[config.mk]
export PLATFORM = ihp-sg13g2
export DESIGN_NAME = account_access_arbiter
export DESIGN_NICKNAME = d
export VERILOG_FILES = /design/src/rtl/atm_pkg.sv /design/src/rtl/rr_arbiter.sv /design/src/rtl/account_access_arbiter.sv
export SDC_FILE = /design/constraint.sdc
export NUM_CORES = 1
export LEC_CHECK = 0
export ABC_AREA = 1
export CORE_AREA = 17 17 151 167
export CTS_BUF_LIST = sg13g2_buf_16
export DETAILED_ROUTE_END_ITERATION = 10
export DIE_AREA = 0 0 168 184
export DONT_BUFFER_PORTS = 1
export GPL_ROUTABILITY_DRIVEN = 0
export PLACE_DENSITY = 0.71
export SYNTH_ARGS = -nofsm -noshare
export SYNTH_HDL_FRONTEND = slang
export SYNTH_SLANG_ARGS = --single-unit
[constraint.sdc]
create_clock -name clk -period 2.5 [get_ports clk]
set_input_delay 0.125 -clock clk [delete_from_list [all_inputs] [get_ports clk]]
set_output_delay 0.125 -clock clk [all_outputs]
set_load 0.05 [all_outputs]
[src/rtl/atm_pkg.sv]
`default_nettype none
// ============================================================================
// Module      : atm_pkg
// Description : Shared definitions for the ATM account access path: operation
//               encodings, arbiter state encoding, default balance width.
// Revision    : 1.0 - initial release
// ============================================================================
package atm_pkg;

    // Balance width shared with the session FSMs.
    localparam int DEFAULT_BAL_W = 20;

    // Transaction operations issued by a session FSM.
    typedef enum logic [1:0] {
        OP_WITHDRAW = 2'b00,
        OP_DEPOSIT  = 2'b01,
        OP_INQUIRY  = 2'b10,
        OP_INVALID  = 2'b11
    } op_e;

    // Arbiter transaction sequencing states.
    typedef enum logic [1:0] {
        ST_IDLE = 2'd0,
        ST_READ = 2'd1,
        ST_EXEC = 2'd2,
        ST_DONE = 2'd3
    } arb_state_e;

endpackage
`default_nettype wire

[src/rtl/rr_arbiter.sv]
`default_nettype none
// ============================================================================
// Module      : rr_arbiter
// Description : Combinational round-robin pick. The first unmasked request at
//               or above the pointer (wrapping) wins.
// Revision    : 1.0 - initial release
// ============================================================================
module rr_arbiter #(
    parameter int NUM_REQ = 4,
    parameter int IDX_W   = $clog2(NUM_REQ)
) (
    input  logic [NUM_REQ-1:0] req,
    input  logic [NUM_REQ-1:0] mask,
    input  logic [IDX_W-1:0]   ptr,
    output logic [NUM_REQ-1:0] winner_oh,
    output logic [IDX_W-1:0]   winner_idx,
    output logic               valid
);

    logic [NUM_REQ-1:0] eligible;
    int                 cand;
    logic [IDX_W-1:0]   cand_idx;

    assign eligible = req & ~mask;

    // Scan from the pointer upward, wrapping, and keep the first eligible hit.
    always_comb begin
        winner_oh  = '0;
        winner_idx = '0;
        valid      = 1'b0;
        cand       = 0;
        cand_idx   = '0;
        for (int i = 0; i < NUM_REQ; i++) begin
            cand     = (int'(ptr) + i) % NUM_REQ;
            cand_idx = IDX_W'(cand);
            if (!valid && eligible[cand_idx]) begin
                valid               = 1'b1;
                winner_idx          = cand_idx;
                winner_oh[cand_idx] = 1'b1;
            end
        end
    end

endmodule
`default_nettype wire

[src/rtl/account_access_arbiter.sv]
`default_nettype none
// ============================================================================
// Module      : account_access_arbiter
// Description : Round-robin sharing of a single-port account RAM between ATM
//               session FSMs; each transaction is an atomic read-modify-write.
// Revision    : 1.0 - initial release
// ============================================================================
module account_access_arbiter
    import atm_pkg::*;
#(
    parameter int NUM_REQ = 4,
    parameter int BAL_W   = DEFAULT_BAL_W,
    parameter int ADDR_W  = 8
) (
    input  logic                      clk,
    input  logic                      rst,
    input  logic [NUM_REQ-1:0]        req,
    input  logic [2*NUM_REQ-1:0]      req_op,
    input  logic [ADDR_W*NUM_REQ-1:0] req_acct,
    input  logic [BAL_W*NUM_REQ-1:0]  req_value,
    output logic [NUM_REQ-1:0]        gnt,
    output logic [NUM_REQ-1:0]        done,
    output logic [BAL_W-1:0]          rsp_balance,
    output logic                      rsp_error,
    output logic                      mem_en,
    output logic                      mem_we,
    output logic [ADDR_W-1:0]         mem_addr,
    output logic [BAL_W-1:0]          mem_wdata,
    input  logic [BAL_W-1:0]          mem_rdata
);

    localparam int IDX_W = $clog2(NUM_REQ);

    arb_state_e         state;
    arb_state_e         state_next;
    logic [IDX_W-1:0]   ptr;
    logic [NUM_REQ-1:0] mask;
    logic [NUM_REQ-1:0] owner_oh;
    op_e                op_lat;
    logic [ADDR_W-1:0]  acct_lat;
    logic [BAL_W-1:0]   value_lat;

    logic [NUM_REQ-1:0] win_oh;
    logic [IDX_W-1:0]   win_idx;
    logic               win_valid;

    logic [BAL_W:0]     dep_sum;
    logic [BAL_W-1:0]   exec_result;
    logic               exec_error;
    logic               exec_write;

    rr_arbiter #(
        .NUM_REQ (NUM_REQ),
        .IDX_W   (IDX_W)
    ) u_rr_arbiter (
        .req        (req),
        .mask       (mask),
        .ptr        (ptr),
        .winner_oh  (win_oh),
        .winner_idx (win_idx),
        .valid      (win_valid)
    );

    // Transaction result from the old balance; the extra sum bit catches
    // deposit overflow.
    always_comb begin
        dep_sum     = {1'b0, mem_rdata} + {1'b0, value_lat};
        exec_result = mem_rdata;
        exec_error  = 1'b0;
        exec_write  = 1'b0;
        case (op_lat)
            OP_WITHDRAW: begin
                if (value_lat > mem_rdata) begin
                    exec_error = 1'b1;
                end else begin
                    exec_result = mem_rdata - value_lat;
                    exec_write  = 1'b1;
                end
            end
            OP_DEPOSIT: begin
                if (dep_sum[BAL_W]) begin
                    exec_error = 1'b1;
                end else begin
                    exec_result = dep_sum[BAL_W-1:0];
                    exec_write  = 1'b1;
                end
            end
            OP_INQUIRY: begin
                exec_result = mem_rdata;
            end
            default: begin
                exec_error = 1'b1;
            end
        endcase
    end

    // State register; reset aborts any in-flight transaction.
    always_ff @(posedge clk or negedge rst) begin
        if (!rst) begin
            state <= ST_IDLE;
        end else begin
            state <= state_next;
        end
    end

    // Next state plus RAM/handshake outputs decoded from state and latches.
    always_comb begin
        state_next = state;
        gnt        = '0;
        done       = '0;
        mem_en     = 1'b0;
        mem_we     = 1'b0;
        mem_addr   = '0;
        mem_wdata  = '0;
        case (state)
            ST_IDLE: begin
                if (win_valid) begin
                    state_next = ST_READ;
                end
            end
            ST_READ: begin
                gnt        = owner_oh;
                mem_en     = 1'b1;
                mem_addr   = acct_lat;
                state_next = ST_EXEC;
            end
            ST_EXEC: begin
                gnt = owner_oh;
                if (exec_write) begin
                    mem_en    = 1'b1;
                    mem_we    = 1'b1;
                    mem_addr  = acct_lat;
                    mem_wdata = exec_result;
                end
                state_next = ST_DONE;
            end
            ST_DONE: begin
                gnt        = owner_oh;
                done       = owner_oh;
                state_next = ST_IDLE;
            end
            default: begin
                state_next = ST_IDLE;
            end
        endcase
    end

    // Winner capture, pointer advance, post-service mask and response regs.
    always_ff @(posedge clk or negedge rst) begin
        if (!rst) begin
            ptr         <= '0;
            mask        <= '0;
            owner_oh    <= '0;
            op_lat      <= OP_WITHDRAW;
            acct_lat    <= '0;
            value_lat   <= '0;
            rsp_balance <= '0;
            rsp_error   <= 1'b0;
        end else begin
            case (state)
                ST_IDLE: begin
                    // The mask only shields the first IDLE cycle after DONE.
                    mask <= '0;
                    if (win_valid) begin
                        owner_oh  <= win_oh;
                        op_lat    <= op_e'(req_op[2*win_idx +: 2]);
                        acct_lat  <= req_acct[ADDR_W*win_idx +: ADDR_W];
                        value_lat <= req_value[BAL_W*win_idx +: BAL_W];
                        if (win_idx == IDX_W'(NUM_REQ - 1)) begin
                            ptr <= '0;
                        end else begin
                            ptr <= win_idx + 1'b1;
                        end
                    end
                end
                ST_EXEC: begin
                    rsp_balance <= exec_result;
                    rsp_error   <= exec_error;
                end
                ST_DONE: begin
                    mask <= owner_oh;
                end
                default: begin
                end
            endcase
        end
    end

endmodule
`default_nettype wire

[ihp-sg13g2_excerpts/config.mk]
# Excerpt of ihp-sg13g2/config.mk
# The design's config.mk overrides what is set with ?=.
export DONT_USE_CELLS += \
sg13g2_lgcp_1 \
sg13g2_sighold \
sg13g2_slgcp_1 \
sg13g2_dfrbp_2
export IO_PLACER_V ?= Metal2
export IO_PLACER_H ?= Metal3
export CORE_MARGIN ?= 17.5
export PLACE_DENSITY ?= 0.65
export MIN_ROUTING_LAYER    ?= Metal2
export MAX_ROUTING_LAYER    ?= Metal5
[ihp-sg13g2_excerpts/tech.lef]
# Excerpt of ihp-sg13g2/lef/sg13g2_tech.lef
LAYER Metal1
  TYPE ROUTING ;
  DIRECTION HORIZONTAL ;
  PITCH 0.42 ;
  WIDTH 0.16 ;
END Metal1
LAYER Metal2
  TYPE ROUTING ;
  DIRECTION VERTICAL ;
  PITCH 0.48 ;
  WIDTH 0.20 ;
END Metal2
LAYER Metal3
  TYPE ROUTING ;
  DIRECTION HORIZONTAL ;
  PITCH 0.42 ;
  WIDTH 0.20 ;
END Metal3
LAYER Metal4
  TYPE ROUTING ;
  DIRECTION VERTICAL ;
  PITCH 0.48 ;
  WIDTH 0.20 ;
END Metal4
LAYER Metal5
  TYPE ROUTING ;
  DIRECTION HORIZONTAL ;
  PITCH 0.42 ;
  WIDTH 0.20 ;
END Metal5
# Excerpt of ihp-sg13g2/lef/sg13g2_stdcell.lef
SITE CoreSite
  CLASS CORE ;
  SIZE 0.48 BY 3.78 ;
END CoreSite
[ihp-sg13g2_excerpts/setRC.tcl]
# Excerpt of ihp-sg13g2/setRC.tcl
# kohm/um and pF/um, for estimates until the routed wires are extracted.
set_layer_rc -layer Metal2 -resistance 2.53519E-03 -capacitance 1.69121E-04
set_layer_rc -layer Metal3 -resistance 1.54329E-03 -capacitance 1.82832E-04
set_layer_rc -layer Metal4 -resistance 6.31424E-04 -capacitance 1.66454E-04
set_layer_rc -layer Metal5 -resistance 6.84051E-04 -capacitance 8.57431E-05
set_wire_rc -signal -resistance 2.07259E-03 -capacitance 1.73072E-04
set_wire_rc -clock -resistance 2.48603E-03 -capacitance 1.44812E-04
[ihp-sg13g2_excerpts/cells.lib]
/* Excerpt of the cell library that the flow read, with its values unchanged. Cells: for some kinds
   of gate, the type with the most total area after synthesis of the first run. It also covers part
   of the worst setup path after synthesis of the first run. Delay tables are given for some arcs of
   that path. The other tables are samples, cut to their first index points. Other cells, attributes
   and tables are omitted. */
/* ihp-sg13g2/lib/sg13g2_stdcell_typ_1p20V_25C.lib */
library (sg13g2_stdcell_typ_1p20V_25C) {
  delay_model : table_lookup;
  capacitive_load_unit (1,pf);
  leakage_power_unit : "1pW";
  time_unit : "1ns";
  voltage_unit : "1V";
  input_threshold_pct_fall : 50;
  input_threshold_pct_rise : 50;
  nom_temperature : 25;
  nom_voltage : 1.2;
  output_threshold_pct_fall : 50;
  output_threshold_pct_rise : 50;
  slew_lower_threshold_pct_fall : 20;
  slew_lower_threshold_pct_rise : 20;
  slew_upper_threshold_pct_fall : 80;
  slew_upper_threshold_pct_rise : 80;
  operating_conditions (sg13g2_stdcell_typ_1p20V_25C) {
    process : 1;
    temperature : 25;
    voltage : 1.2;
  }
  lu_table_template (TIMING_DELAY_7x7ds1) {
    variable_1 : input_net_transition;
    variable_2 : total_output_net_capacitance;
  }
  power_lut_template (passive_POWER_7x1ds1) {
    variable_1 : input_transition_time;
  }
  cell (sg13g2_a21oi_1) {
    area : 9.072;
    cell_leakage_power : 114.477;
    pin (Y) {
      direction : "output";
      function : "!((A1*A2)+B1)";
    }
    pin (A1) {
      direction : "input";
      capacitance : 0.00301392;
      rise_capacitance : 0.00298592;
      fall_capacitance : 0.00304192;
    }
    pin (A2) {
      direction : "input";
      capacitance : 0.00304949;
      rise_capacitance : 0.00309582;
      fall_capacitance : 0.00300316;
    }
    pin (B1) {
      direction : "input";
      capacitance : 0.00287829;
      rise_capacitance : 0.0029488;
      fall_capacitance : 0.00280779;
    }
  }
  cell (sg13g2_dfrbpq_1) {
    area : 48.9888;
    cell_leakage_power : 510.516;
    pin (Q) {
      direction : "output";
      function : "IQ";
    }
    pin (CLK) {
      direction : "input";
      capacitance : 0.00276968;
      rise_capacitance : 0.00296935;
      fall_capacitance : 0.00253673;
      internal_power () {
        rise_power (passive_POWER_7x1ds1) {
          index_1 ("0.0186, 0.0966, 0.174");
          values ( \
            "0.0110468, 0.0106605, 0.0106869" \
          );
        }
      }
    }
    pin (D) {
      direction : "input";
      capacitance : 0.00141962;
      rise_capacitance : 0.00140953;
      fall_capacitance : 0.00142972;
    }
    pin (RESET_B) {
      direction : "input";
      capacitance : 0.00508666;
      rise_capacitance : 0.00509659;
      fall_capacitance : 0.00507838;
    }
    ff (IQ,IQN) {
      clear : "RESET_B'";
      clocked_on : "CLK";
      next_state : "D";
    }
  }
  cell (sg13g2_nand2_1) {
    area : 7.2576;
    cell_leakage_power : 81.2456;
    pin (Y) {
      direction : "output";
      function : "!(A*B)";
    }
    pin (A) {
      direction : "input";
      capacitance : 0.00288593;
      rise_capacitance : 0.00292764;
      fall_capacitance : 0.00284422;
    }
    pin (B) {
      direction : "input";
      capacitance : 0.00297812;
      rise_capacitance : 0.00309603;
      fall_capacitance : 0.0028602;
    }
  }
  cell (sg13g2_nand2_2) {
    area : 10.8864;
    pin (Y) {
      direction : "output";
      function : "!(A*B)";
      timing () {
        related_pin : "A";
        timing_sense : negative_unate;
        timing_type : combinational;
        cell_rise (TIMING_DELAY_7x7ds1) {
          index_1 ("0.0186, 0.0966, 0.174, 0.3294, 0.6408, 1.263, 2.5074");
          index_2 ("0.001, 0.0468, 0.078, 0.1296, 0.216, 0.36, 0.6");
          values ( \
            "0.0204448, 0.0866931, 0.130066, 0.201709, 0.321519, 0.521535, 0.854174", \
            "0.0389719, 0.129352, 0.17423, 0.246253, 0.366263, 0.566894, 0.898911", \
            "0.0479238, 0.162963, 0.213153, 0.287989, 0.408361, 0.608127, 0.94122", \
            "0.0586559, 0.215349, 0.278572, 0.365618, 0.493871, 0.696396, 1.0294", \
            "0.0700427, 0.290943, 0.376267, 0.490198, 0.644725, 0.866484, 1.20814", \
            "0.0791267, 0.387389, 0.510154, 0.665455, 0.870482, 1.14542, 1.53377", \
            "0.0791996, 0.503868, 0.678895, 0.90381, 1.19155, 1.56492, 2.05927" \
          );
        }
      }
    }
    pin (A) {
      direction : "input";
      capacitance : 0.00559162;
      rise_capacitance : 0.00568422;
      fall_capacitance : 0.00549903;
    }
    pin (B) {
      direction : "input";
      capacitance : 0.00571313;
      rise_capacitance : 0.00595231;
      fall_capacitance : 0.00547395;
    }
  }
  cell (sg13g2_nor2_2) {
    area : 10.8864;
    pin (Y) {
      direction : "output";
      function : "!(A+B)";
      timing () {
        related_pin : "B";
        timing_sense : negative_unate;
        timing_type : combinational;
        cell_fall (TIMING_DELAY_7x7ds1) {
          index_1 ("0.0186, 0.0966, 0.174, 0.3294, 0.6408, 1.263, 2.5074");
          index_2 ("0.001, 0.0234, 0.039, 0.0648, 0.108, 0.18, 0.3");
          values ( \
            "0.0197571, 0.0476104, 0.0650549, 0.0937577, 0.141823, 0.221673, 0.354802", \
            "0.0386333, 0.0870498, 0.10944, 0.141944, 0.191559, 0.271936, 0.405015", \
            "0.0485818, 0.112864, 0.141504, 0.180362, 0.23623, 0.320312, 0.454285", \
            "0.060578, 0.150354, 0.188545, 0.239802, 0.308881, 0.40617, 0.549165", \
            "0.0757694, 0.202549, 0.257308, 0.327136, 0.420615, 0.5438, 0.714947", \
            "0.0931214, 0.270547, 0.349765, 0.451501, 0.580804, 0.751288, 0.973879", \
            "0.108972, 0.352664, 0.46555, 0.612956, 0.803258, 1.04346, 1.35258" \
          );
        }
      }
    }
    pin (A) {
      direction : "input";
      capacitance : 0.00580332;
      rise_capacitance : 0.0057576;
      fall_capacitance : 0.00584904;
    }
    pin (B) {
      direction : "input";
      capacitance : 0.00560432;
      rise_capacitance : 0.00575112;
      fall_capacitance : 0.00545751;
    }
  }
  cell (sg13g2_xnor2_1) {
    area : 14.5152;
    pin (Y) {
      direction : "output";
      function : "!(A^B)";
      timing () {
        related_pin : "B";
        timing_sense : non_unate;
        timing_type : combinational;
        cell_rise (TIMING_DELAY_7x7ds1) {
          index_1 ("0.0186, 0.0966, 0.174, 0.3294, 0.6408, 1.263, 2.5074");
          index_2 ("0.001, 0.0234, 0.039, 0.0648, 0.108, 0.18, 0.3");
          values ( \
            "0.04714, 0.18021, 0.270233, 0.418857, 0.667403, 1.08137, 1.77114", \
            "0.0754391, 0.216223, 0.306536, 0.455278, 0.70431, 1.11826, 1.80917", \
            "0.0931871, 0.250497, 0.341779, 0.490536, 0.739384, 1.15429, 1.84316", \
            "0.117208, 0.310498, 0.410206, 0.56315, 0.812356, 1.22616, 1.91621", \
            "0.149833, 0.402467, 0.524303, 0.697577, 0.959387, 1.37655, 2.06584", \
            "0.191337, 0.52849, 0.685582, 0.903255, 1.20989, 1.66133, 2.36013", \
            "0.243792, 0.692733, 0.905899, 1.19166, 1.58563, 2.13011, 2.91259" \
          );
        }
      }
    }
    pin (A) {
      direction : "input";
      capacitance : 0.00562179;
      rise_capacitance : 0.00565498;
      fall_capacitance : 0.0055886;
    }
    pin (B) {
      direction : "input";
      capacitance : 0.00508831;
      rise_capacitance : 0.00510961;
      fall_capacitance : 0.00506701;
    }
  }
}
=== The excerpt's cells in the synthesized netlist of the first run ===
{| class="wikitable"
|+ Instances and area
! library cell !! count !! area (µm²)
|-
| dfrbpq_1 || 63 || 3086.3
|-
| nand2_1 || 215 || 1560.4
|-
| a21oi_1 || 81 || 734.8
|-
| xnor2_1 || 31 || 450.0
|-
| nand2_2 || 24 || 261.3
|-
| nor2_2 || 5 || 54.4
|-
| types not in the excerpt (21) || 532 || 4490.6
|-
| all cells || 951 || 10637.8
|}

=== Slew, load and delay along the worst setup path after synthesis of the first run ===
OpenSTA, ideal clock, no wires.

* Path type: reg-to-output
* Clock arrival at the launching flip-flop: 0.0000 ns

{| class="wikitable"
|+ Arc by arc
! library cell !! arc !! transitions !! slew at the input (ns) !! load capacitance (pF) !! arc delay (ns)
|-
| dfrbpq_1 || CLK->Q || rise->rise || 0.0000 || 0.0141 || 0.1855
|-
| xnor2_1 || B->Y || rise->rise || 0.0675 || 0.0160 || 0.1573
|-
| nand2_2 || A->Y || rise->fall || 0.1636 || 0.0055 || 0.0728
|-
| nand2_2 || A->Y || fall->rise || 0.0532 || 0.0109 || 0.0453
|-
| nand2_2 || A->Y || rise->fall || 0.0404 || 0.0057 || 0.0445
|-
| nand3_1 || A->Y || fall->rise || 0.0366 || 0.0058 || 0.0458
|-
| nand3_1 || A->Y || rise->fall || 0.0487 || 0.0028 || 0.0653
|-
| nand2_1 || A->Y || fall->rise || 0.0596 || 0.0058 || 0.0501
|-
| nand3_1 || A->Y || rise->fall || 0.0417 || 0.0083 || 0.0973
|-
| nand2_2 || A->Y || fall->rise || 0.0951 || 0.0108 || 0.0578
|-
| nand2_2 || A->Y || rise->fall || 0.0463 || 0.0055 || 0.0458
|-
| nand2_2 || A->Y || fall->rise || 0.0348 || 0.0108 || 0.0395
|-
| (+2 left out) || -- || -- || -- || -- || --
|-
| nand3_1 || A->Y || rise->fall || 0.0343 || 0.0077 || 0.0907
|-
| nand2_2 || A->Y || fall->rise || 0.1029 || 0.0058 || 0.0495
|-
| nand3_1 || A->Y || rise->fall || 0.0386 || 0.0055 || 0.0784
|-
| nand2_2 || A->Y || fall->rise || 0.0726 || 0.0110 || 0.0514
|-
| nand3_1 || A->Y || rise->fall || 0.0430 || 0.0059 || 0.0824
|-
| nand2_1 || A->Y || fall->rise || 0.0781 || 0.0058 || 0.0558
|-
| nor2_2 || B->Y || rise->fall || 0.0452 || 0.0111 || 0.0419
|-
| nor2_2 || B->Y || fall->rise || 0.0329 || 0.0091 || 0.0603
|-
| nand2_2 || B->Y || rise->fall || 0.0574 || 0.0147 || 0.0771
|-
| nor2_2 || B->Y || fall->rise || 0.0582 || 0.0698 || 0.2524
|-
| inv_4 || A->Y || rise->fall || 0.3008 || 0.0196 || 0.0772
|-
| a21oi_1 || B1->Y || fall->rise || 0.0606 || 0.0500 || 0.3513
|}

* Data arrival time: 2.2548 ns
* Data required time: 2.3750 ns
* Slack: 0.1202 ns

==> out/qor.yml, run 1 <==
run_status:
  status: "complete, but fails checks"
  violations: "max-fanout violations, negative setup slack"
detailed_routing:
  wl_metal3_mm: 12.7
  wl_metal4_mm: 1.99
  drt-initial-drc-count: 443
  drc_errors: 0
  routed_wl_mm: 29.5
  wl_metal2_mm: 14.8
  drt-pass1-iter-count: 4
  avgViaCountPerCell: 5.90
  wire_per_inst_um: 25.6
  vias: 6797
  ant_nets: 0
layout:
  fin_nets: 1300
  design_area_mm2: 0.0140
  layout.cells.non_filler: 1153
  area_growth_pct: 31.3
  final_layout_size_suffix_gt1_share_pct: 20.0
  final_core_util_pct: 71.0
  antenna_cells: 0
floorplan:
  rows: 39
  fp.coreArea_mm2: 0.0197
  initial_utilization_pct: 54.1
  die_w_um: 168
  die_area_mm2: 0.0309
  nWellTaps: 0
  die_y_um: 184
  io_pins: 205
place:
  portBuffers: 0
  place_area_mm2: 0.0114
  place_hpwl_mm: 20.6
  placedCellCount: 1003
timing:
  fin_crit_sh_pct: 110
  hold_violations: 0
  skew_ns: 0.0163
  hold_ws_ns: 0.0134
  fanout_violations: 1
  fin_crit_ns: 2.76
  layout_setup_ws_ns: -0.261
  relSlewSlack_pct: 80.8
  worst_slew_pin_slew_ns: 0.482
  slew_viol_final: 0
  fmax_mhz: 362
  rsz0062_at_grt: "true"
  finalSetupViolations: 32
clocking:
  clock-root-buffer: "buf_16"
  hold_buffers: 0
  clk_latency_ns: 0.22
  clkTransAtPathRegs_ns: 0.02
  htreeDepth: 4
  cts_buffer_depth: 2
  cts_tree: "done"
  cts_sinks: 63
  cts_made_buffers: 17
synthesis:
  synth.net_count: 1097
  ys_ff_latch: 63
  ys_seq_area_share_pct: 29.0
  synth_cells: 951
  ys_top_cells_by_area: "dfrbpq_1, nand2_1, a21oi_1"
  syn_area_mm2: 0.0106
  ys_types: 27
  yosysTopAreaCellShare_pct: 29.0
  syn_avg_cell_area_um2: 11.2
  ys_warn_count: 1
  yosysTopAreaCell: "dfrbpq_1"
grt:
  antenna_found_initial: 0
  grt_pass1_vias: 6500
  grt_pass1_wl_mm: 42.5
  overflow: 0
  grt_max_degree: 64
  grt.total_usage_pct: 12.2
worst_setup_path:
  end_kind: "output port"
  required_ns: 2.38
  path_class: "flip-flop to output port"
  crit_slowest_cell: "dfrbpq_2"
  path_delay_family: "simple AND/OR/NAND/NOR gates"
  cp-start-kind: "flip-flop"
  crit_buf_inv: 7
  critPathArrivalTime_ns: 2.64
  critPathMostFrequentCell: "nand2_2"
  critPathMaxStageDelay_ns: 0.19
  critPathMaxFanout: 7
min_path:
  hold_class: "input port to asynchronous set/reset pin"
run:
  drv_cap: 0
==> repair_timing <==
item,in CTS,in global routing
setup endpoints to repair,28,47
setup buffers,100,50
gates resized for setup,24,125
pin swaps,9,31
==> metrics by stage <==
stage / TNS, ns / worst slack [ns]
3_5_place_dp: 0 / 0.0283
5_1_grt: -15.31 / -0.479
6_report: -5.82 / -0.261
4_1_cts: -0.0165 / -0.00754
3_3_place_gp: 0 / 0.0918
2_1_floorplan: 0 / 0.120
==> Yosys cell counts <==
master,count
nand2_1,215
inv_1,110
nor2_1,94
a21oi_1,81
o21ai_1,76
dfrbpq_1,63
nand2b_1,60
nand3_1,58
xnor2_1,31
buf_1,29
nor2b_1,26
nand2_2,24
nor3_1,22
a21oi_2,10
buf_4,8
nor2b_2,8
xor2_1,8
buf_2,5
buf_8,5
nor2_2,5
a21o_1,4
a22oi_1,2
and2_1,2
mux2_1,2
and3_1,1
inv_4,1
nor4_1,1
==> cell usage in the layout (no fill, tap or decap) <==
cell,netlist,layout
nor2_2,5,18
and3_1,1,1
inv_1,110,106
nand2b_1,60,60
nor3_2,0,11
buf_4,8,2
nand3_1,58,58
and2_1,2,2
a21oi_2,10,24
nor2_1,94,81
nand2_1,215,172
o21ai_1,76,76
a21oi_1,81,67
nand2_2,24,67
nor4_1,1,1
buf_2,5,13
buf_1,29,169
nor2b_1,26,12
xor2_1,8,8
mux2_1,2,2
a22oi_1,2,2
buf_8,5,41
dfrbpq_2,0,4
nor2b_2,8,22
dfrbpq_1,63,59
nor3_1,22,11
xnor2_1,31,31
inv_2,0,5
inv_4,1,1
buf_16,0,23
a21o_1,4,4
==> area by class of cell <==
cell class	instances	area (um^2)
flip-flops and latches	63	3090
clock inverters	1	5.44
inverters	111	619
fillers	958	5710
multi-input cells	730	6860
repair buffers	231	2610
clock buffers	17	771
==> cells by family after synthesis <==
group | after synthesis | share of synthesized area, %
AOI/OAI and AO/OA | 173 | 15.4
xor gates and xnor gates | 39 | 5.32
buffers and inverters | 158 | 10.3
DFF | 63 | 29.0
muxes | 2 | 0.341
and+or+nand+nor | 516 | 39.6
==> routing by layer <==
| layer | part of all wire [%] | global-route usage [%] |
|---|---|---|
| Metal5 | 0 | 0 |
| Metal4 | 6.7 | 1.03 |
| Metal3 | 43 | 19.4 |
| Metal2 | 50 | 29.5 |
==> worst reg2reg max path: cells and delay by family, from the launching register on <==
family | cells | stage delay [ns]
AO/OA/AOI/OAI | 1 | 0.07
buffers and inverters | 9 | 0.82
flip-flops | 1 | 0.20
AND/OR/NAND/NOR | 27 | 1.49
==> final timing paths <==
check | slack, ns | end | startpoint | cells past startpoint
hold / removal | 0.01 | owner_oh[1]$_DFFE_PN0P_ | rst | 0
max in group asynchronous | 2.43 | acct_lat[4]$_DFFE_PN0P_ | rst | 0
hold reg to reg | 0.30 | state[0]$_DFFE_PN0P_ | state[0]$_DFFE_PN0P_ | 1
setup / recovery | -0.26 | mem_wdata[14] | value_lat[1]$_DFFE_PN0P_ | 34
min in group clk | 0.05 | value_lat[4]$_DFFE_PN0P_ | req_value[64] | 2
setup reg to reg | -0.19 | rsp_balance[13]$_DFFE_PN0P_ | value_lat[0]$_DFFE_PN0P_ | 37
==> registers in the layout, indices dropped and copies added, names as in the netlist <==
name	flops
op_lat	2
mask	4
owner_oh	4
rsp_error	1
ptr	2
acct_lat	8
value_lat	20
state	2
rsp_balance	20
Power of run 1 is not shown: default switching activity piles up to over one toggle a cycle in this logic, so the estimate is an artifact.
==> run 2, diff against run 1 <==
- ABC_AREA: 1 -> not set
- CORE_AREA: 17 17 151 167 -> 17 17 155 171
- DIE_AREA: 0 0 168 184 -> 0 0 172 188
- GPL_ROUTABILITY_DRIVEN: 0 -> not set
- PLACE_DENSITY: 0.71 -> 0.7
- clock period: 2.5 -> 2.9 ns (I/O delays scaled with it)
==> run 2 against run 1 <==
  * The run ends with max-fanout violations unresolved
  * Register-to-register slack better by 0.65 ns
  * Routed wire length is 11% lower
  * Sequential share of layout area is 4.0 points higher
  * Final cell count is 30% lower
  * Utilization is 14 points lower
  * Via count is 14% lower
  * Global-route usage is 1.4 points lower
  * Clock skew is 0.0056 ns lower
  * Sequential cell count stayed put
  * Critical path depth is 22 lower
  * Setup slack better by 0.38 ns
  * Critical path type unchanged
  * Largest cell class unchanged
  * Highest routed layer unchanged
==> out/qor.yml, run 2 <==
run_status:
  status: "complete, but fails checks"
  violations: "max-fanout violations"
min_path:
  hold_class: "input port to asynchronous set/reset pin"
worst_setup_path:
  critPathMaxStageDelay_ns: 0.40
  critPathMaxFanout: 8
  path_class: "flip-flop to output port"
  crit_chain: "buf_1 > a21o_1 > a221oi_1 > nand2b_1 > and4_1 > nor3_1 > a21o_1 > a21oi_2 > nand3_1 > buf_2 > buf_1 > nor2_1"
  rr_worst_depth: 13
  required_ns: 2.76
  cp-start-kind: "flip-flop"
  crit_slowest_cell: "nor2_1"
  end_kind: "output port"
  critPathArrivalTime_ns: 2.63
synthesis:
  ys_warn_count: 1
  ys_ff_latch: 63
  ys_seq_area_share_pct: 27.5
  syn_area_mm2: 0.0112
  synth.net_count: 938
  yosysTopAreaCellShare_pct: 27.5
  syn_avg_cell_area_um2: 14.2
  synth_cells: 792
  synthMostInstantiatedCell: "o21ai_1"
  yosysTopAreaCell: "dfrbpq_1"
  synth_commonest_cells: "o21ai_1, nand2_1, dfrbpq_1, nor2_1, a21oi_1"
  ys_top_cells_by_area: "dfrbpq_1, mux4_1, o21ai_1"
  ys_dominant_reg_cell: "dfrbpq_1"
  ys_types: 34
timing:
  fin_crit_sh_pct: 95.8
  hold_violations: 0
  fin_crit_ns: 2.78
  fanout_violations: 1
  finalSetupViolations: 0
  rsz0062_at_grt: "true"
  slew_viol_final: 0
  fmax_mhz: 360
  hold_ws_ns: 0.0340
  worst_slew_pin_slew_ns: 0.481
  layout_setup_ws_ns: 0.122
  relSlewSlack_pct: 80.8
  skew_ns: 0.0107
layout:
  mostFrequentLayoutCell: "o21ai_1"
  fin_nets: 958
  final_core_util_pct: 56.9
  area_growth_pct: 5.17
  top_regs: "rsp_balance (20), value_lat (20), acct_lat (8)"
  final_cell_mix: "o21ai_1, nand2_1, dfrbpq_1, nor2_1, a21oi_1"
  final_layout_size_suffix_gt1_share_pct: 6.17
  antenna_cells: 0
  design_area_mm2: 0.0118
clocking:
  clkTransAtPathRegs_ns: 0.02
  cts_sinks: 63
  htreeDepth: 4
  cts_made_buffers: 17
  cts_buffer_depth: 2
  clk_latency_ns: 0.22
  cts_tree: "done"
  clock-root-buffer: "buf_16"
floorplan:
  nWellTaps: 0
  initial_utilization_pct: 54.2
  die_area_mm2: 0.0323
  die_w_um: 172
  io_pins: 205
  fp.coreArea_mm2: 0.0208
  die_y_um: 188
  rows: 40
detailed_routing:
  vias: 5852
  wire_per_inst_um: 32.3
  wl_metal2_mm: 13.5
  ant_nets: 0
  wl_metal3_mm: 11.4
  drt-initial-drc-count: 448
  wl_metal4_mm: 1.36
  drt-pass1-iter-count: 5
  routed_wl_mm: 26.2
  drc_errors: 0
  avgViaCountPerCell: 7.22
power_and_ir_drop:
  p_leak_nw: 627
  peakVddDrop_uv: 9090
  p_per_area_mw_per_mm2: 601
grt:
  grt_max_degree: 64
  overflow: 0
  antenna_found_initial: 0
  grt_pass1_wl_mm: 40.0
  grt.total_usage_pct: 10.8
  grt_pass1_vias: 5774
place:
  dpl_worst_slack_ns: 0.380
  routabilityCongestion: 0.641
  place_hpwl_mm: 21.2
  place_area_mm2: 0.0109
  portBuffers: 0
run:
  drv_cap: 0
-- run 2: cell types whose count changed after synthesis, moves of 27 or more --
cell	change
a21oi_1	-27
a22oi_1	+27
inv_1	-59
mux2_1	+30
mux4_1	+30
nand2_1	-150
nand2b_1	-32
nand3_1	-32
nor2_1	-38
-- run 2: logic make-up (layout without fill, tap and decap cells) --
kind of cell              Yosys count  in the layout  share of synthesized area, %
AOI/OAI and AO/OA                 201            201                          18.7
xor gates and xnor gates           33             33                          4.26
buffers and inverters             129            148                          10.4
DFF                                63             63                          27.5
muxes                              62             62                          15.3
and+or+nand+nor                   304            304                          23.8
-- run 2: repair_timing --
action | in CTS | in global routing
hold endpoints to repair | 0 | 0
setup buffers | 0 | 8
hold buffers | 0 | 0
gates resized for setup | 0 | 9
endpoints found under the setup margin | 0 | 19
-- run 2: worst max-delay path, delay by kind of cell, from the launching register on --
kind	cells	cell delay (ns)
AND/OR/NAND/NOR	5	1.04
AO/OA/AOI/OAI	4	0.71
buffers and inverters	3	0.49
flip-flops	1	0.18
-- run 2: where the power goes --
group	switching, mW	internal [mW]
logic	1.97	1.68
clock network	0.326	0.844
registers	0.487	1.80
total	2.79	4.32
-- run 2: area by class of cell --
| class | count | area, um^2 |
|---|---|---|
| clock buffers | 17 | 771 |
| clock inverters | 1 | 5.44 |
| fillers | 1149 | 8940 |
| inverters | 51 | 278 |
| multi-input cells | 600 | 7010 |
| flip-flops and latches | 63 | 3090 |
| repair buffers | 79 | 671 |
-- run 2: final timing paths --
kind	slack, ns	endpoint	start
max	0.12	mem_wdata[0]	value_lat[9]$_DFFE_PN0P_
min	0.03	mask[2]$_DFFE_PN0P_	rst
max reg2reg	0.46	rsp_balance[1]$_DFFE_PN0P_	value_lat[7]$_DFFE_PN0P_
min reg2reg	0.30	owner_oh[0]$_DFFE_PN0P_	owner_oh[0]$_DFFE_PN0P_
max in group asynchronous	2.83	rsp_balance[1]$_DFFE_PN0P_	rst
min in group clk	0.08	rsp_balance[17]$_DFFE_PN0P_	mem_rdata[17]
-- run 2: per-layer routing --
metal / vias to the layer above / part of all wire [%] / global-route usage [%]
Metal1: 2897 / - / -
Metal2: 2719 / 51 / 27.2
Metal3: 236 / 43 / 16.5
Metal4: 0 / 5.2 / 0.500
Metal5: - / 0 / 0
-- run 2: stage by stage --
| stage | std cells | power (mW) | setup TNS [ns] |
|---|---|---|---|
| floorplan | 792 | 5.29 | 0 |
| global placement | 785 | 5.80 | 0 |
| detailed placement | 785 | 5.87 | 0 |
| CTS | 803 | 7.08 | 0 |
| global route | 811 | 7.53 | -0.0970 |
| finish | 811 | 7.10 | 0 |
Note: power is estimated with default switching activity, not from simulation.
==> run 3, diff against run 2 <==
- CTS_BUF_LIST: sg13g2_buf_16 -> not set
- RECOVER_POWER: not set -> 50
==> run 3 against run 2 <==
  * The flow still finishes with violations (max-fanout violations)
  * Final area increased by 1.8%
  * Non-clock buffer count increased by 23
  * Register-to-register slack improved by 0.05 ns
  * Via count increased by 2.1%
  * Setup slack improved by 0.053 ns
  * Clock power about the same
  * Total power increased by 0.37%
  * Final cell count increased by 2.8%
  * Critical path type unchanged
  * Highest routed layer unchanged
==> out/qor.yml, run 3 (synthesized netlist as in run 2, its figures left out) <==
run_status:
  status: "complete, but fails checks"
  violations: "max-fanout violations"
min_path:
  holdCritStartpoint: "mem_rdata[2]"
  hold_class: "input port to flip-flop"
  min_path_cells: 2
  min_to: "rsp_balance[2]$_DFFE_PN0P_"
clocking:
  clock-root-buffer: "buf_8"
  cts_made_buffers: 17
  clkTransAtPathRegs_ns: 0.03
  cts_tree: "done"
  cts_buffer_depth: 2
  htreeDepth: 4
  cts_sinks: 63
  clk_latency_ns: 0.30
worst_setup_path:
  end_kind: "output port"
  critPathMaxFanout: 8
  crit_slowest_cell: "nor2_1"
  path_delay_family: "simple AND/OR/NAND/NOR gates"
  critPathMaxStageDelay_ns: 0.40
  crit_chain: "buf_1 > a21o_1 > a221oi_1 > nand2b_1 > and4_1 > nor3_1 > a21o_1 > a21oi_2 > nand3_1 > buf_2 > buf_1 > nor2_1"
  rr_worst_depth: 13
  cp-start-kind: "flip-flop"
  required_ns: 2.76
  rrSetupSlack_ns: 0.51
  crit_buf_inv: 3
  r2r-start: "value_lat[7]$_DFFE_PN0P_"
  critPathArrivalTime_ns: 2.58
  crit_cells: 12
  r2r_end: "rsp_balance[1]$_DFFE_PN0P_"
  path_class: "flip-flop to output port"
floorplan:
  nWellTaps: 0
  fp.coreArea_mm2: 0.0208
  initial_utilization_pct: 54.2
  die_w_um: 172
  die_y_um: 188
  die_area_mm2: 0.0323
  io_pins: 205
  rows: 40
detailed_routing:
  routed.top_layer: "Metal4"
  routed_wl_mm: 27.0
  drt-pass1-iter-count: 5
  drc_errors: 0
  vias: 5973
  drt-initial-drc-count: 461
  wire_per_inst_um: 32.4
  avgViaCountPerCell: 7.16
  ant_nets: 0
  wl_metal3_mm: 11.8
  wl_metal4_mm: 1.42
  wl_metal2_mm: 13.9
place:
  place_hpwl_mm: 21.2
  place_area_mm2: 0.0109
  dpl_worst_slack_ns: 0.380
  routabilityCongestion: 0.641
  placedCellCount: 785
  portBuffers: 0
power_and_ir_drop:
  p_per_area_mw_per_mm2: 592
  peakVddDrop_uv: 8960
  fin_total_pwr_mw: 7.13
  p_leak_nw: 616
layout:
  final_cell_mix: "o21ai_1, buf_1, nand2_1, dfrbpq_1, nor2_1"
  final_layout_size_suffix_gt1_share_pct: 6.24
  antenna_cells: 0
  final_core_util_pct: 58.0
  nFillCells: 1140
  top_regs: "rsp_balance (20), value_lat (20), acct_lat (8)"
  layout.cells.non_filler: 834
  design_area_mm2: 0.0120
  area_growth_pct: 7.10
  fin_nets: 981
grt:
  grt.total_usage_pct: 10.9
  grt_pass1_vias: 5811
  antenna_found_initial: 0
  overflow: 0
  grt_max_degree: 35
  grt_pass1_wl_mm: 40.4
timing:
  fin_crit_sh_pct: 94.0
  fmax_mhz: 367
  fin_crit_ns: 2.73
  relSlewSlack_pct: 80.9
  fin_setup_tns_ns: 0
  hold_ws_ns: 0.0131
  hold_violations: 0
  slew_viol_final: 0
  worst_slew_pin_slew_ns: 0.480
  fanout_violations: 1
  finalSetupViolations: 0
  layout_setup_ws_ns: 0.175
  skew_ns: 0.0118
run:
  drv_cap: 0
[run 3: worst register-to-register path, stage delays in order, from the launching register on]
cell and delay (ns):
dfrbpq_1 0.27, xor2_1 0.17, buf_2 0.12, nor3_1 0.05, a22oi_1 0.19, inv_1 0.09, a221oi_1 0.28, or4_1 0.22
nand3_1 0.12, buf_1 0.17, nand2_2 0.15, buf_1 0.20, a22oi_1 0.11, o21ai_1 0.10
[run 3: power by group]
group	switching [mW]	internal [mW]
registers	0.488	1.79
clock network	0.330	0.825
logic	1.99	1.70
[run 3: layer usage]
layer   track usage (%)  up-vias
Metal1                -     2948
Metal2             27.6     2778
Metal3             16.7      247
Metal4            0.500        0
Metal5                0        -
[run 3: how the worst max path moves through the flow]
stage	from	slack, ns	end
after floorplan	value_lat[0]$_DFFE_PN0P_	0.75	mem_wdata[10]
after detailed placement	value_lat[1]$_DFFE_PN0P_	0.38	mem_wdata[0]
after global placement	value_lat[1]$_DFFE_PN0P_	0.42	mem_wdata[0]
final	value_lat[9]$_DFFE_PN0P_	0.17	mem_wdata[0]
after CTS	value_lat[1]$_DFFE_PN0P_	0.04	mem_wdata[0]
after global routing	value_lat[7]$_DFFE_PN0P_	-0.008	mem_wdata[0]
[run 3: cell type report]
cell class / instances / area, um^2 / share of cell area, %
Clock buffer: 17 / 749 / 6.22
Clock inverter: 1 / 5.44 / 0.0452
Sequential cell: 63 / 3090 / 25.6
Timing Repair Buffer: 102 / 911 / 7.57
Multi-Input combinational cell: 600 / 7010 / 58.2
Inverter: 51 / 278 / 2.31
[run 3: repair_timing]
| item | 4_1_cts | 5_1_grt |
|---|---|---|
| resized for setup | 0 | 11 |
| hold buffers | 6 | 1 |
| setup endpoints to repair | 0 | 25 |
| setup buffers | 0 | 13 |
| endpoints found under the hold margin | 37 | 1 |
